**src/rtl/uart_cmd_seq.sv**
```systemverilog
// Host-side UART command sequencer: replays a byte table into uart_tx over a
// valid/ready handshake and collects uart_rx replies in a first-word-fall-through FIFO.
module uart_cmd_seq #(
    parameter  int TBL_DEPTH = 64,
    parameter  int RSP_DEPTH = 16,
    parameter  int GAP_W     = 16,
    localparam int TA        = $clog2(TBL_DEPTH),
    localparam int RA        = $clog2(RSP_DEPTH)
) (
    input  logic             clk_i,
    input  logic             rst_n_i,
    input  logic             tbl_wr_en_i,
    input  logic [TA-1:0]    tbl_wr_addr_i,
    input  logic [7:0]       tbl_wr_data_i,
    input  logic [TA:0]      tbl_len_i,
    input  logic             loop_i,
    input  logic [GAP_W-1:0] gap_i,
    input  logic             start_i,
    input  logic             stop_i,
    output logic [7:0]       tx_data_o,
    output logic             tx_data_vld_o,
    input  logic             tx_data_rdy_i,
    input  logic [7:0]       rx_data_i,
    input  logic             rx_data_vld_i,
    output logic             rx_data_rdy_o,
    input  logic             rsp_rd_en_i,
    output logic [7:0]       rsp_data_o,
    output logic [RA:0]      rsp_cnt_o,
    output logic             busy_o,
    output logic             done_o,
    output logic             rsp_ovf_o
);

    typedef enum logic [2:0] {
        S_IDLE,
        S_FETCH,
        S_SEND,
        S_GAP,
        S_FIN
    } state_t;

    state_t           state;
    logic [TA:0]      len_q;
    logic             loop_q;
    logic [GAP_W-1:0] gap_q;
    logic [GAP_W-1:0] gap_cnt;
    logic [TA:0]      idx;
    logic [TA:0]      idx_nxt;
    logic             last_byte;
    logic             fetch_p1;
    logic             stop_pend;
    logic             start_acc;

    logic [7:0]       tbl_mem [TBL_DEPTH];
    logic [7:0]       rd_data_p1;

    assign idx_nxt   = idx + (TA+1)'(1);
    assign last_byte = (idx_nxt == len_q);
    assign start_acc = start_i && (state == S_IDLE);

    assign rx_data_rdy_o = 1'b1;

    // Stage p0 -> p1: table read, one cycle latency; loading is locked out while a sequence runs
    always_ff @(posedge clk_i) begin
        if (tbl_wr_en_i && !busy_o)
            tbl_mem[tbl_wr_addr_i] <= tbl_wr_data_i;
        rd_data_p1 <= tbl_mem[idx[TA-1:0]];
    end

    // Stage p1 -> output: sequencer FSM, all outputs registered
    always_ff @(posedge clk_i or negedge rst_n_i) begin
        if (!rst_n_i) begin
            state         <= S_IDLE;
            tx_data_o     <= 8'h00;
            tx_data_vld_o <= 1'b0;
            busy_o        <= 1'b0;
            done_o        <= 1'b0;
            len_q         <= '0;
            loop_q        <= 1'b0;
            gap_q         <= '0;
            gap_cnt       <= '0;
            idx           <= '0;
            fetch_p1      <= 1'b0;
            stop_pend     <= 1'b0;
        end else begin
            done_o <= 1'b0;
            case (state)
                S_IDLE: begin
                    if (start_i) begin
                        len_q     <= tbl_len_i;
                        loop_q    <= loop_i;
                        gap_q     <= gap_i;
                        idx       <= '0;
                        fetch_p1  <= 1'b0;
                        stop_pend <= 1'b0;
                        if (tbl_len_i == '0) begin
                            state  <= S_FIN;
                            done_o <= 1'b1;
                        end else begin
                            state  <= S_FETCH;
                            busy_o <= 1'b1;
                        end
                    end
                end

                S_FETCH: begin
                    if (stop_i) begin
                        state    <= S_FIN;
                        done_o   <= 1'b1;
                        busy_o   <= 1'b0;
                        fetch_p1 <= 1'b0;
                    end else if (!fetch_p1) begin
                        fetch_p1 <= 1'b1;
                    end else begin
                        fetch_p1      <= 1'b0;
                        tx_data_o     <= rd_data_p1;
                        tx_data_vld_o <= 1'b1;
                        state         <= S_SEND;
                    end
                end

                S_SEND: begin
                    // An abort here is deferred: the byte already offered must complete
                    if (stop_i)
                        stop_pend <= 1'b1;
                    if (tx_data_rdy_i) begin
                        tx_data_vld_o <= 1'b0;
                        if ((last_byte && !loop_q) || stop_i || stop_pend) begin
                            state  <= S_FIN;
                            done_o <= 1'b1;
                            busy_o <= 1'b0;
                        end else begin
                            idx <= last_byte ? '0 : idx_nxt;
                            if (gap_q == '0) begin
                                state <= S_FETCH;
                            end else begin
                                gap_cnt <= gap_q;
                                state   <= S_GAP;
                            end
                        end
                    end
                end

                S_GAP: begin
                    if (stop_i) begin
                        state  <= S_FIN;
                        done_o <= 1'b1;
                        busy_o <= 1'b0;
                    end else if (gap_cnt <= GAP_W'(1)) begin
                        state <= S_FETCH;
                    end else begin
                        gap_cnt <= gap_cnt - GAP_W'(1);
                    end
                end

                S_FIN: begin
                    state <= S_IDLE;
                end

                default: begin
                    state         <= S_IDLE;
                    tx_data_vld_o <= 1'b0;
                    busy_o        <= 1'b0;
                end
            endcase
        end
    end

    logic [7:0]    rsp_mem [RSP_DEPTH];
    logic [RA-1:0] wr_ptr;
    logic [RA-1:0] rd_ptr;
    logic          rsp_full;
    logic          do_push;
    logic          do_pop;

    // A pop frees the slot in the same cycle, so push+pop is accepted even when full
    assign rsp_full = (rsp_cnt_o == (RA+1)'(RSP_DEPTH));
    assign do_pop   = rsp_rd_en_i && (rsp_cnt_o != '0);
    assign do_push  = rx_data_vld_i && (!rsp_full || do_pop);

    assign rsp_data_o = (rsp_cnt_o != '0) ? rsp_mem[rd_ptr] : 8'h00;

    always_ff @(posedge clk_i) begin
        if (do_push)
            rsp_mem[wr_ptr] <= rx_data_i;
    end

    always_ff @(posedge clk_i or negedge rst_n_i) begin
        if (!rst_n_i) begin
            wr_ptr    <= '0;
            rd_ptr    <= '0;
            rsp_cnt_o <= '0;
            rsp_ovf_o <= 1'b0;
        end else begin
            if (do_push)
                wr_ptr <= wr_ptr + RA'(1);
            if (do_pop)
                rd_ptr <= rd_ptr + RA'(1);
            if (do_push && !do_pop)
                rsp_cnt_o <= rsp_cnt_o + (RA+1)'(1);
            else if (do_pop && !do_push)
                rsp_cnt_o <= rsp_cnt_o - (RA+1)'(1);
            if (start_acc)
                rsp_ovf_o <= 1'b0;
            if (rx_data_vld_i && !do_push)
                rsp_ovf_o <= 1'b1;
        end
    end

endmodule
```
**config.mk**
```make
export PLATFORM = ihp-sg13g2
export DESIGN_NAME = uart_cmd_seq
export DESIGN_NICKNAME = d
export VERILOG_FILES = /design/src/rtl/uart_cmd_seq.sv
export SDC_FILE = /design/constraint.sdc
export NUM_CORES = 1
export LEC_CHECK = 0
export BUFFER_PORTS_ARGS = -buffer_cell sg13g2_buf_4
export CORE_MARGIN = 24
export CORE_UTILIZATION = 50
export DETAILED_ROUTE_END_ITERATION = 16
export GPL_TIMING_DRIVEN = 0
export PLACE_DENSITY_LB_ADDON = 0.1
export SYNTH_ARGS = -nofsm -noshare
export SYNTH_HDL_FRONTEND = slang
export SYNTH_SLANG_ARGS = --single-unit
```
**constraint.sdc**
```tcl
create_clock -name clk_i -period 1.6 [get_ports clk_i]
set_clock_uncertainty 0.1 [all_clocks]
set_input_delay 0 -clock clk_i [delete_from_list [all_inputs] [get_ports clk_i]]
set_output_delay 0 -clock clk_i [all_outputs]
set_load 0.03 [all_outputs]
```
==> results of run 1 <==
==> metal layers <==
metal   share of wire [%]  global-route usage [%]  vias to the layer above
Metal4                3.9                   0.712                       16
Metal5              0.043                       0                        -
Metal1                  -                       -                    10800
Metal3                 44                    18.4                      487
Metal2                 52                    27.3                    10300
==> synthesized netlist by cell type <==
cell	number	area, um2
sg13g2_nand3_1	22	200
sg13g2_inv_2	1	7.26
sg13g2_a21oi_1	35	318
sg13g2_nor2b_1	28	254
sg13g2_xor2_1	3	43.5
sg13g2_nand2b_2	1	14.5
sg13g2_buf_8	5	118
sg13g2_mux2_1	680	12300
sg13g2_and4_1	1	14.5
sg13g2_nor3_2	2	32.7
sg13g2_nor2_2	2	21.8
sg13g2_buf_4	22	319
sg13g2_nand2_2	1	10.9
sg13g2_o21ai_1	53	481
sg13g2_and2_1	18	163
sg13g2_buf_1	206	1500
sg13g2_or4_1	4	58.1
sg13g2_inv_1	19	103
sg13g2_buf_2	45	408
sg13g2_a22oi_1	23	250
sg13g2_nand3b_1	7	88.9
sg13g2_nor4_2	3	65.3
sg13g2_nand4_1	6	65.3
sg13g2_or2_1	14	127
sg13g2_nor2b_2	1	12.7
sg13g2_nand2_1	39	283
sg13g2_dfrbpq_1	725	35500
sg13g2_or3_1	3	38.1
sg13g2_nand2b_1	23	209
sg13g2_buf_16	1	45.4
sg13g2_a21o_1	7	88.9
sg13g2_xnor2_1	16	232
sg13g2_tiehi	1	7.26
sg13g2_nor3_1	13	118
sg13g2_nor4_1	11	120
sg13g2_mux4_1	195	7430
sg13g2_nor2_1	94	682
sg13g2_a221oi_1	3	43.5
==> stage by stage <==
step	setup WS (ps)	cell area, um2	power, mW	std cells
after CTS	-269	76900	63.9	3371
after detailed placement	-2030	68400	45.8	3179
after global routing	-309	77800	66.1	3400
after global placement	-865	67300	44.9	3035
final	-251	77800	64.2	3401
after floorplan	16.3	66500	41.7	2981
==> worst min-delay path, delay by kind of cell <==
kind | cells | cell delay [ps]
mux | 1 | 130
buf+inv | 2 | 340
==> cells by family (layout without fill, tap and decap cells) <==
group	count (synthesis)	after routing	share of synthesized area (%)
AOI/OAI and AO/OA	121	121	1.91
DFF	725	725	57.4
muxes	875	875	32.0
other	1	650	0.0117
buffers and inverters	299	718	4.04
and+or+nand+nor	293	293	4.17
xor gates and xnor gates	19	19	0.446
==> worst min-delay path by stage <==
stage / startpoint / slack, ps / end
final: tbl_wr_data_i[1] / 60 / tbl_mem[59][1]
after CTS: tbl_wr_data_i[1] / 30 / tbl_mem[59][1]
after global routing: tbl_wr_data_i[1] / 40 / tbl_mem[59][1]
after global placement: gap_i[8] / 100 / gap_q[8]
after floorplan: rst_n_i / -3 / busy_o
after detailed placement: gap_i[14] / 100 / gap_q[14]
==> registers in the layout, indices dropped and copies added (netlist names), 3 cells and up <==
signal / cells
rd_data_p1: 8
gap_q: 16
state: 3
wr_ptr: 4
rsp_mem: 128
idx: 7
gap_cnt: 16
tx_data_o: 8
tbl_mem: 512
rd_ptr: 4
len_q: 7
rsp_cnt_o: 5
==> repair_timing <==
item | CTS | global route
setup endpoints to repair | 578 | 585
hold endpoints to repair | 135 | 0
resized for setup | 364 | 86
pin swaps | 36 | 43
setup buffers | 42 | 34
hold buffers | 47 | 0
==> power groups by stage <==
stage	clock network [mW]	logic [mW]	registers [mW]
2_1_floorplan	0	9.88	31.8
3_5_place_dp	0	13.5	32.3
3_3_place_gp	0	12.7	32.1
5_1_grt	16.4	17.2	32.5
6_report	15.7	16.3	32.2
4_1_cts	15.8	15.9	32.2
==> cell type report <==
cell class	instances	area, um2
Fill cell	5357	44400
Sequential cell	725	35500
Multi-Input combinational cell	1308	24000
Clock buffer	114	5150
Timing Repair Buffer	315	4810
Tie cell	649	4710
Buffer	269	3510
Inverter	20	114
Antenna cell	1	5.44
==> cell usage in the layout, fill, tap and decap left out, types with 8 or more instances in the layout <==
master | synthesis | layout
sg13g2_a21oi_1 | 35 | 32
sg13g2_a22oi_1 | 23 | 23
sg13g2_and2_1 | 18 | 18
sg13g2_buf_1 | 206 | 243
sg13g2_buf_16 | 1 | 155
sg13g2_buf_2 | 45 | 65
sg13g2_buf_4 | 22 | 124
sg13g2_buf_8 | 5 | 64
sg13g2_dfrbpq_1 | 725 | 721
sg13g2_dlygate4sd3_1 | 0 | 47
sg13g2_inv_1 | 19 | 19
sg13g2_mux2_1 | 680 | 679
sg13g2_mux4_1 | 195 | 195
sg13g2_nand2_1 | 39 | 32
sg13g2_nand2_2 | 1 | 8
sg13g2_nand2b_1 | 23 | 23
sg13g2_nand3_1 | 22 | 22
sg13g2_nor2_1 | 94 | 93
sg13g2_nor2b_1 | 28 | 19
sg13g2_nor2b_2 | 1 | 10
sg13g2_nor3_1 | 13 | 9
sg13g2_nor4_1 | 11 | 8
sg13g2_o21ai_1 | 53 | 53
sg13g2_or2_1 | 14 | 10
sg13g2_tiehi | 1 | 649
sg13g2_xnor2_1 | 16 | 16
==> out/qor.txt, run 1 <==
RUN STATUS
-------------------------------------------------------------------------------------------------
Status                                                                               finished, violations left
Violations in the final reports                                                      max-fanout violations, negative setup slack

ROUTE
-------------------------------------------------------------------------------------------------
Remaining antenna violation count                                                               0
DR WL Metal3                                                                             62600 um
DRC violation count after routing                                                               0
Initial detailed-routing violation count                                                     1322
WL final                                                                                142000 um
Via total after detailed routing                                                            21600
Wirelength per Cell                                                                       41.6 um
Number of detailed-route iterations in the first pass                                           5
Wire length on Metal4                                                                     5590 um
Routed length on Metal2                                                                  73300 um
Avg Vias per Cell                                                                            6.34

WORST SETUP PATH
-------------------------------------------------------------------------------------------------
Worst setup path startpoint                                                                idx[0]
Logic depth of the worst setup path including buffers                                          12
Worst path slowest cell                                                              sg13g2_mux4_1
Cell breakdown of the critical path                                                  buf_8 > buf_16 > buf_16 > buf_16 > buf_16 > buf_16 > buf_2 > buf_16 > mux4_1 > o21ai_1 > a21oi_1 > mux4_1
Maximum fanout along the worst path                                                             7
Most common cell type on the critical path                                           sg13g2_buf_16
Critical register-to-register path endpoint                                          rd_data_p1[6]
Start-to-end type of the worst setup path                                            flip-flop to flip-flop
Setup slack on the worst flop-to-flop path                                                -250 ps
Arrival time at the worst endpoint                                                        1950 ps
CP top delay family                                                                  buffers and inverters
Reg-to-reg critical path startpoint                                                        idx[0]
Critical Path Sink                                                                   rd_data_p1[6]
Max incr delay on CP                                                                       280 ps
Length in cells of the worst reg-to-reg path                                                   12
Critical path required time                                                               1700 ps
Total buffers and inverters traversed by the critical path                                      8
CP Capture Type                                                                         flip-flop
Startpoint kind of the worst setup timing path                                          flip-flop

GLOBAL ROUTE
-------------------------------------------------------------------------------------------------
Vias in the first global route                                                              23000
Global route overflow                                                                           0
Largest net degree at the start of global routing                                              17
Total Routing Usage GR                                                                      11.4%
Antenna violations before repair                                                                2
Wire length of the first global-routing pass                                            200000 um

YOSYS
-------------------------------------------------------------------------------------------------
Mapped cell area                                                                        61800 um2
Number of register bits inferred by synthesis                                                 725
Number of distinct library cell variants in the gate-level netlist after synthesis             38
Yosys warnings                                                                                  1
Fraction of the yosys area taken by sequential cells                                        57.4%
Mean instance size in the synthesized netlist                                            26.5 um2
Synthesized instance count                                                                   2333

TIMING
-------------------------------------------------------------------------------------------------
Max-slew headroom                                                                           81.2%
Final hold violation count                                                                      0
Max-slew violations                                                                             0
Total negative slack                                                                     -3410 ps
Final setup viols                                                                              24
Maximum clock rate                                                                        540 MHz
Worst slew pin tran                                                                        472 ps
Worst Setup Slack, final                                                                  -251 ps
Shortest period the worst path allows                                                     1850 ps
Final Hold Slack                                                                          59.8 ps
Setup repair after global routing missed its margin                                           yes
Number of max-fanout violations in the final report                                             1
Final cycle utilization of the critical path                                                 116%

FINAL LAYOUT
-------------------------------------------------------------------------------------------------
Area delta synth->final                                                                     25.8%
Share of final-layout standard cells stronger than drive strength 1                         13.4%
Number of nets in the final layout                                                           3450
Final design utilization                                                                    63.6%

POWER
-------------------------------------------------------------------------------------------------
Worst ir drop on vdd                                                                     0.0219 V
Clock share of power                                                                        24.5%
Switching power as a share of total power                                                   20.4%
Pleak                                                                                     3440 nW
Pint                                                                                      51.1 mW
Sequential group share of total power                                                       50.2%
Power per unit of standard cell area                                                   826 nW/um2
Net Switching                                                                             13.1 mW
Combinational share of power                                                                25.3%

RUN
-------------------------------------------------------------------------------------------------
Max_cap viols                                                                                   0

CLOCK NETWORK
-------------------------------------------------------------------------------------------------
Clock tree from TritonCTS                                                                    done
H-tree depth reported by CTS                                                                    4
Longest Clk Path Bufs                                                                           3
TritonCTS Buffers                                                                             108
Clock latency at the later pin of the worst-skew pair                                      360 ps
Clock root cell                                                                      sg13g2_buf_16
Clock slew seen by the registers of the worst setup and hold paths                          20 ps
Clock Sinks                                                                                   725

WORST HOLD PATH
-------------------------------------------------------------------------------------------------
Worst min path class                                                                 input pin to flip-flop
Number of cells on the worst hold path                                                          3

PLACEMENT
-------------------------------------------------------------------------------------------------
Weighted congestion reported at the end of routability-driven placement                     0.500
Half-perimeter wire length of the detailed placement result                             107000 um
Count of buffers from port buffering                                                           54

DIE
-------------------------------------------------------------------------------------------------
Effective utilization at floorplan                                                          50.6%
Site Rows                                                                                      92
Die area                                                                               160000 um2
Height of the die                                                                          400 um
Number of tapcells                                                                              0
Core area                                                                              122000 um2
Width of the die                                                                           400 um
I/O pins                                                                                       80

(Power assumes the default switching activity.)
==> inputs of run 2 (changes only) <==
Settings changed: BUFFER_PORTS_ARGS -buffer_cell sg13g2_buf_4 to not set, CAP_MARGIN set to 5, DONT_BUFFER_PORTS set to 1.
Clock period 1.6 ns to 1.9 ns, I/O delays scaled along.
==> run 2 against run 1 <==
  * The flow finishes with violations (max-fanout violations)
  * Power decreased by 19%
  * Final cell count decreased by 3.0%
  * Cell area decreased by 3.2%
  * Die area unchanged
  * Via count decreased by 1.5%
  * Combinational power decreased by 28%
  * Clock power decreased by 16%
  * Non-clock buffer count decreased by 101
  * Critical path depth decreased by 4
  * Register-to-register slack improved by 280 ps
==> out/qor.txt, run 2 (synthesized netlist as in run 1, its figures left out) <==
ROUTE
--------------------------------------------------------------------------------------
WL final                                                                     139000 um   -1.8%
Remaining antenna violation count                                                    0   unchanged
DRC violation count after routing                                                    0   unchanged
Initial detailed-routing violation count                                          1127   -15%
Wirelength per Cell                                                            42.1 um   +1.2%
Number of detailed-route iterations in the first pass                                5   unchanged
Avg Vias per Cell                                                                 6.44   +1.5%
Via total after detailed routing                                                 21300   -1.5%

FINAL LAYOUT
--------------------------------------------------------------------------------------
Area delta synth->final                                                          21.7%
Number of nets in the final layout                                                3349   -2.9%
Commonest cells after routing, fill and taps aside                        sg13g2_dfrbpq_1, sg13g2_mux2_1, sg13g2_tiehi
Most flop-heavy register                                                       tbl_mem
Flip-flop count of the largest register after layout                               512   unchanged
Share of final-layout standard cells stronger than drive strength 1              10.5%   -2.9 points
Registers with the most flip-flops                                        tbl_mem x512, rsp_mem x128
Leading cell type in the layout, fill and taps excluded                   sg13g2_dfrbpq_1
Count of fill cells added during filler insertion                                 5548   +3.6%

DIE
--------------------------------------------------------------------------------------
Width of the die                                                                400 um   unchanged
Number of tapcells                                                                   0   unchanged
Effective utilization at floorplan                                               50.6%   unchanged
Core area                                                                   122000 um2   unchanged
Height of the die                                                               400 um   unchanged
I/O pins                                                                            80   unchanged
Die area                                                                    160000 um2   unchanged
Site Rows                                                                           92   unchanged

CLOCK NETWORK
--------------------------------------------------------------------------------------
Clock slew seen by the registers of the worst setup and hold paths               20 ps   about the same
Clock Sinks                                                                        725   unchanged
Clock tree from TritonCTS                                                         done
Clock root cell                                                           sg13g2_buf_16
Clock latency at the later pin of the worst-skew pair                           360 ps   about the same
H-tree depth reported by CTS                                                         4   unchanged
TritonCTS Buffers                                                                  108   unchanged
Longest Clk Path Bufs                                                                3   unchanged

TIMING
--------------------------------------------------------------------------------------
Total negative slack                                                              0 ps   +3410 ps
Worst Setup Slack, final                                                       31.5 ps   +282 ps
Maximum clock rate                                                             535 MHz   -0.96%
Max-slew violations                                                                  0   unchanged
Final setup viols                                                                    0   -100%
Setup repair after global routing missed its margin                                yes
Final cycle utilization of the critical path                                     98.3%   -17 points
Shortest period the worst path allows                                          1870 ps   +17.9 ps
Final hold violation count                                                           0   unchanged
Number of max-fanout violations in the final report                                  2   +1
Worst slew pin tran                                                             444 ps   -28.4 ps
Max-slew headroom                                                                82.3%   +1.1 points

WORST SETUP PATH
--------------------------------------------------------------------------------------
Critical Path Sink                                                        rd_data_p1[5]
Arrival time at the worst endpoint                                             1930 ps   -20 ps
Maximum fanout along the worst path                                                  8   +1
Critical register-to-register path endpoint                               rd_data_p1[5]
CP Capture Type                                                              flip-flop
Start-to-end type of the worst setup path                                 flip-flop to flip-flop
Worst setup path startpoint                                                     idx[0]
Length in cells of the worst reg-to-reg path                                         8   -4
Setup slack on the worst flop-to-flop path                                       30 ps   +280 ps
Critical path required time                                                    1960 ps   +260 ps
Startpoint kind of the worst setup timing path                               flip-flop
Reg-to-reg critical path startpoint                                             idx[0]

POWER
--------------------------------------------------------------------------------------
Power per unit of standard cell area                                        695 nW/um2   -16%
Sequential group share of total power                                            52.1%   +1.9 points
Pint                                                                           41.6 mW   -19%
Pleak                                                                          3520 nW   +2.4%
Clock share of power                                                             25.3%   +0.8 points
Net Switching                                                                  10.7 mW   -18%
Combinational share of power                                                     22.6%   -2.7 points
Worst ir drop on vdd                                                          0.0122 V   -44%
Switching power as a share of total power                                        20.5%   +0.044 points

PLACEMENT
--------------------------------------------------------------------------------------
Count of buffers from port buffering                                                 0   -100%
Half-perimeter wire length of the detailed placement result                  106000 um   -0.48%
Weighted congestion reported at the end of routability-driven placement          0.498   -0.48%
Post-place setup slack                                                        -1780 ps   +250 ps

WORST HOLD PATH
--------------------------------------------------------------------------------------
Worst min path class                                                      input pin to flip-flop

RUN
--------------------------------------------------------------------------------------
Max_cap viols                                                                        0   unchanged

GLOBAL ROUTE
--------------------------------------------------------------------------------------
Total Routing Usage GR                                                           11.2%   -0.20 points
Wire length of the first global-routing pass                                 197000 um   -1.7%
Global route overflow                                                                0   unchanged
Vias in the first global route                                                   22400   -2.4%
Antenna violations before repair                                                     1   -1
Largest net degree at the start of global routing                                   78   +61

RUN STATUS
--------------------------------------------------------------------------------------
Violations in the final reports                                           max-fanout violations
Status                                                                    finished, violations left

-- run 2: layer usage --
metal	routed length (um)	part of all wire, %	vias up	track usage, %
Metal1	-	-	10500	-
Metal2	73200	53	10200	27.5
Metal3	61300	44	519	17.8
Metal4	4530	3.3	2	0.337
Metal5	16	0.012	-	0
-- run 2: worst min-delay path by stage --
stage                 start         end  slack [ps]  depth (start not counted)
4_1_cts             rst_n_i  gap_cnt[8]        -390                          0
6_report       tbl_len_i[6]    len_q[6]          90                          2
2_1_floorplan       rst_n_i      busy_o          -3                          0
3_3_place_gp       gap_i[8]    gap_q[8]          30                          1
5_1_grt        tbl_len_i[5]    len_q[5]          20                          2
3_5_place_dp      gap_i[10]   gap_q[10]          30                          1
-- run 2: power groups by stage --
stage / registers [mW] / logic [mW] / clock network [mW]
CTS: 27.2 / 11.7 / 13.3
global route: 27.5 / 12.5 / 13.8
floorplan: 26.8 / 8.32 / 0
finish: 27.3 / 11.8 / 13.2
detailed placement: 27.4 / 10.8 / 0
global placement: 27.2 / 10.2 / 0
-- run 2: critical path: stages (launching register included) --
cell	delay [ps]
sg13g2_dfrbpq_2	210
sg13g2_buf_16	90
sg13g2_buf_16	80
sg13g2_buf_16	70
sg13g2_buf_16	70
sg13g2_mux4_1	240
sg13g2_mux2_1	140
sg13g2_o21ai_1	350
sg13g2_a221oi_1	320
-- run 2: cell type report --
cell class                 count  area [um2]  share of cell area (%)
buffer                       270        2790                    3.71
clock buffer                 114        5150                    6.84
antenna                        1        5.44                 0.00723
sequential                   725       35500                    47.2
timing repair buffer         213        3100                    4.11
inverter                      20         111                   0.147
multi-input combinational   1308       23900                    31.7
tie                          649        4710                    6.26
-- run 2: through the flow --
| stage | cells | total power, mW | util [%] | area [um2] | hold slack (ps) |
|---|---|---|---|---|---|
| after global placement | 2981 | 37.3 | 54.4 | 66500 | 32.9 |
| after CTS | 3300 | 52.2 | 61.3 | 74900 | -392 |
| final | 3300 | 52.3 | 61.6 | 75300 | 94.7 |
| after global routing | 3299 | 53.8 | 61.6 | 75300 | 22.6 |
| after floorplan | 2981 | 35.1 | - | 66500 | -2.99 |
| after detailed placement | 3113 | 38.1 | 55.2 | 67500 | 32.7 |
-- run 2: timing repair --
action	4_1_cts	5_1_grt
hold buffers	62	2
setup buffers	15	4
pin swaps	12	12
endpoints found under the hold margin	216	77
gates resized for setup	196	85
setup endpoints to repair	526	431
==> inputs of run 3 (changes only) <==
Settings changed: CORE_ASPECT_RATIO set to 0.8, REMOVE_ABC_BUFFERS set to 1.
==> run 3 against run 2 <==
  * The flow still finishes with violations (max-fanout violations)
  * Utilization increased by 0.062 points
  * Die area up 0.13%
  * Sequential power barely moved
  * Maximum frequency decreased by 0.53%
  * Final cell count is 2.3% lower
  * Non-clock buffer count decreased by 84
  * Count of clock-buffer cells in the layout is the same
==> out/qor.txt, run 3 (synthesized netlist as in run 1, its figures left out) <==
CLOCK NETWORK
--------------------------------------------------------------------------------------
H-tree depth reported by CTS                                                         4   unchanged
TritonCTS Buffers                                                                  108   unchanged
Clock Sinks                                                                        725   unchanged
Clock root cell                                                           sg13g2_buf_16
Clock tree from TritonCTS                                                         done
Longest Clk Path Bufs                                                                3   unchanged
Clock latency at the later pin of the worst-skew pair                           340 ps   -20 ps
Clock slew seen by the registers of the worst setup and hold paths               30 ps   about the same

WORST SETUP PATH
--------------------------------------------------------------------------------------
Worst path slowest cell                                                   sg13g2_dfrbpq_2
Total buffers and inverters traversed by the critical path                          10   +6
Cell breakdown of the critical path                                       buf_16 > buf_8 > buf_8 > nand3_1 > buf_2 > nor2_2 > xnor2_1 > buf_1 > buf_1 > buf_1 > buf_1 > nand2_2 > o21ai_1 > buf_4 > buf_1 > o21ai_1
Start-to-end type of the worst setup path                                 flip-flop to flip-flop
CP top delay family                                                       buffers and inverters
Most common cell type on the critical path                                sg13g2_buf_1
Reg-to-reg critical path startpoint                                             idx[1]
CP Capture Type                                                              flip-flop
Arrival time at the worst endpoint                                             2000 ps   +70 ps
Maximum fanout along the worst path                                                  8   unchanged
Max incr delay on CP                                                            220 ps   -130 ps
Startpoint kind of the worst setup timing path                               flip-flop
Critical path required time                                                    2020 ps   +60 ps
Worst setup path startpoint                                                     idx[1]

GLOBAL ROUTE
--------------------------------------------------------------------------------------
Total Routing Usage GR                                                           9.11%   -2.1 points
Antenna violations before repair                                                     2   +1
Global route overflow                                                                0   unchanged
Largest net degree at the start of global routing                                   78   unchanged
Wire length of the first global-routing pass                                 169000 um   -14%
Vias in the first global route                                                   21600   -3.8%

RUN STATUS
--------------------------------------------------------------------------------------
Status                                                                    finished, violations left
Violations in the final reports                                           max-fanout violations

TIMING
--------------------------------------------------------------------------------------
Final setup viols                                                                    0   unchanged
Setup repair after global routing missed its margin                                yes
Max-slew headroom                                                                74.5%   -7.7 points
Final hold violation count                                                           0   unchanged
Maximum clock rate                                                             532 MHz   -0.53%
Final cycle utilization of the critical path                                     98.9%   +0.53 points
Number of max-fanout violations in the final report                                  2   unchanged
Max-slew violations                                                                  0   unchanged
Worst slew pin tran                                                             638 ps   +194 ps
Shortest period the worst path allows                                          1880 ps   +10.0 ps
Total negative slack                                                              0 ps   unchanged

FINAL LAYOUT
--------------------------------------------------------------------------------------
Share of final-layout standard cells stronger than drive strength 1              11.6%   +1.1 points
Most flop-heavy register                                                       tbl_mem
Commonest cells after routing, fill and taps aside                        sg13g2_dfrbpq_1, sg13g2_mux2_1, sg13g2_tiehi
Count of fill cells added during filler insertion                                 5444   -1.9%
Flip-flop count of the largest register after layout                               512   unchanged
Leading cell type in the layout, fill and taps excluded                   sg13g2_dfrbpq_1
Registers with the most flip-flops                                        tbl_mem x512, rsp_mem x128
Area delta synth->final                                                          21.5%
Number of nets in the final layout                                                3265   -2.5%

DIE
--------------------------------------------------------------------------------------
Number of tapcells                                                                   0   unchanged
Die area                                                                    160000 um2   +0.13%
Width of the die                                                                441 um   +10%
I/O pins                                                                            80   unchanged
Site Rows                                                                           82   -11%
Effective utilization at floorplan                                               50.7%   +0.14 points
Core area                                                                   122000 um2   -0.28%
Height of the die                                                               363 um   -9.3%

WORST HOLD PATH
--------------------------------------------------------------------------------------
Hold_sp                                                                   tbl_wr_addr_i[4]
Worst min path class                                                      input pin to flip-flop

POWER
--------------------------------------------------------------------------------------
Pleak                                                                          3530 nW   +0.13%
Sum of internal, switching and leakage power                                   51.3 mW   -1.9%
Power per unit of standard cell area                                        683 nW/um2   -1.7%
Worst ir drop on vdd                                                          0.0174 V   +42%

ROUTE
--------------------------------------------------------------------------------------
Remaining antenna violation count                                                    0   unchanged
Avg Vias per Cell                                                                 6.25   -2.9%
Wirelength per Cell                                                            37.5 um   -11%
Number of detailed-route iterations in the first pass                                4   -1
Initial detailed-routing violation count                                           884   -22%
Via total after detailed routing                                                 20200   -5.2%
WL final                                                                     121000 um   -13%
DRC violation count after routing                                                    0   unchanged

PLACEMENT
--------------------------------------------------------------------------------------
Weighted congestion reported at the end of routability-driven placement          0.491   -1.5%
Half-perimeter wire length of the detailed placement result                   77000 um   -28%
Count of buffers from port buffering                                                 0   unchanged

RUN
--------------------------------------------------------------------------------------
Max_cap viols                                                                        0   unchanged

==> run 3: cell types whose count changed in the layout (fill, tap and decap cells not counted), moves of 7 or more <==
cell and delta:
sg13g2_buf_8 +31, sg13g2_buf_16 -8, sg13g2_antennanp +8, sg13g2_dlygate4sd3_1 +10
sg13g2_buf_2 -77, sg13g2_nand2_1 -7, sg13g2_nand2_2 +7, sg13g2_buf_1 -36
sg13g2_nor2_1 -63, sg13g2_nor2_2 +63
==> run 3: area by class of cell <==
type | instances | area, um2 | share of cell area (%)
tie | 649 | 4710 | 6.27
multi-input combinational | 1308 | 24200 | 32.2
timing repair buffer | 399 | 5400 | 7.19
inverter | 20 | 111 | 0.147
clock buffer | 114 | 5150 | 6.85
sequential | 725 | 35500 | 47.3
antenna | 9 | 49.0 | 0.0652
==> run 3: what timing repair did <==
item,CTS,global route
endpoints found under the hold margin,778,116
pin swaps,45,47
hold buffers,64,10
setup buffers,77,61
endpoints found under the setup margin,613,347
resized for setup,232,36
==> run 3: worst reg2reg max path, stage delays in order (launching register included) <==
cell             delay [ps]
sg13g2_dfrbpq_2         220
sg13g2_buf_16           100
sg13g2_buf_8             90
sg13g2_buf_8             90
sg13g2_nand3_1          110
sg13g2_buf_2            110
sg13g2_nor2_2            70
sg13g2_xnor2_1          110
sg13g2_buf_1             90
sg13g2_buf_1             60
sg13g2_buf_1             60
sg13g2_buf_1             70
sg13g2_nand2_2           70
sg13g2_o21ai_1          110
sg13g2_buf_4            140
sg13g2_buf_1             80
sg13g2_o21ai_1           60
==> run 3: per-stage QoR <==
step	worst slack (ps)	hold slack (ps)	area (um2)	utilization, %	instances
finish	21.5	56.6	75100	61.7	3224
detailed placement	-1660	27.5	64900	53.2	2804
global route	-137	10.1	75100	61.6	3215
floorplan	-4590	-2.99	64100	-	2702
CTS	-21.4	-377	73100	60.0	3051
global placement	-6800	22.1	64100	52.6	2702
==> run 3: path summary, 6_finish.rpt <==
path / end / cells past startpoint / slack (ps)
max: idx[0] / 16 / 20
min: tbl_mem[33][6] / 5 / 60
max reg2reg: idx[0] / 16 / 20
min reg2reg: gap_cnt[14] / 2 / 200
max in group asynchronous: done_o / 2 / 1360
min in group asynchronous: gap_q[11] / 2 / 280
==> run 3: power by group <==
part / switching, mW / internal [mW]
logic: 3.93 / 6.81
registers: 1.56 / 25.8
clock network: 4.54 / 8.67
total: 10.0 / 41.3
==> run 3: metal layers <==
layer	up-vias	track usage, %	wire, um
Metal5	-	0	0
Metal4	2	0.305	2380
Metal3	271	15.6	55800
Metal2	9507	21.1	62500
Metal1	10400	-	-
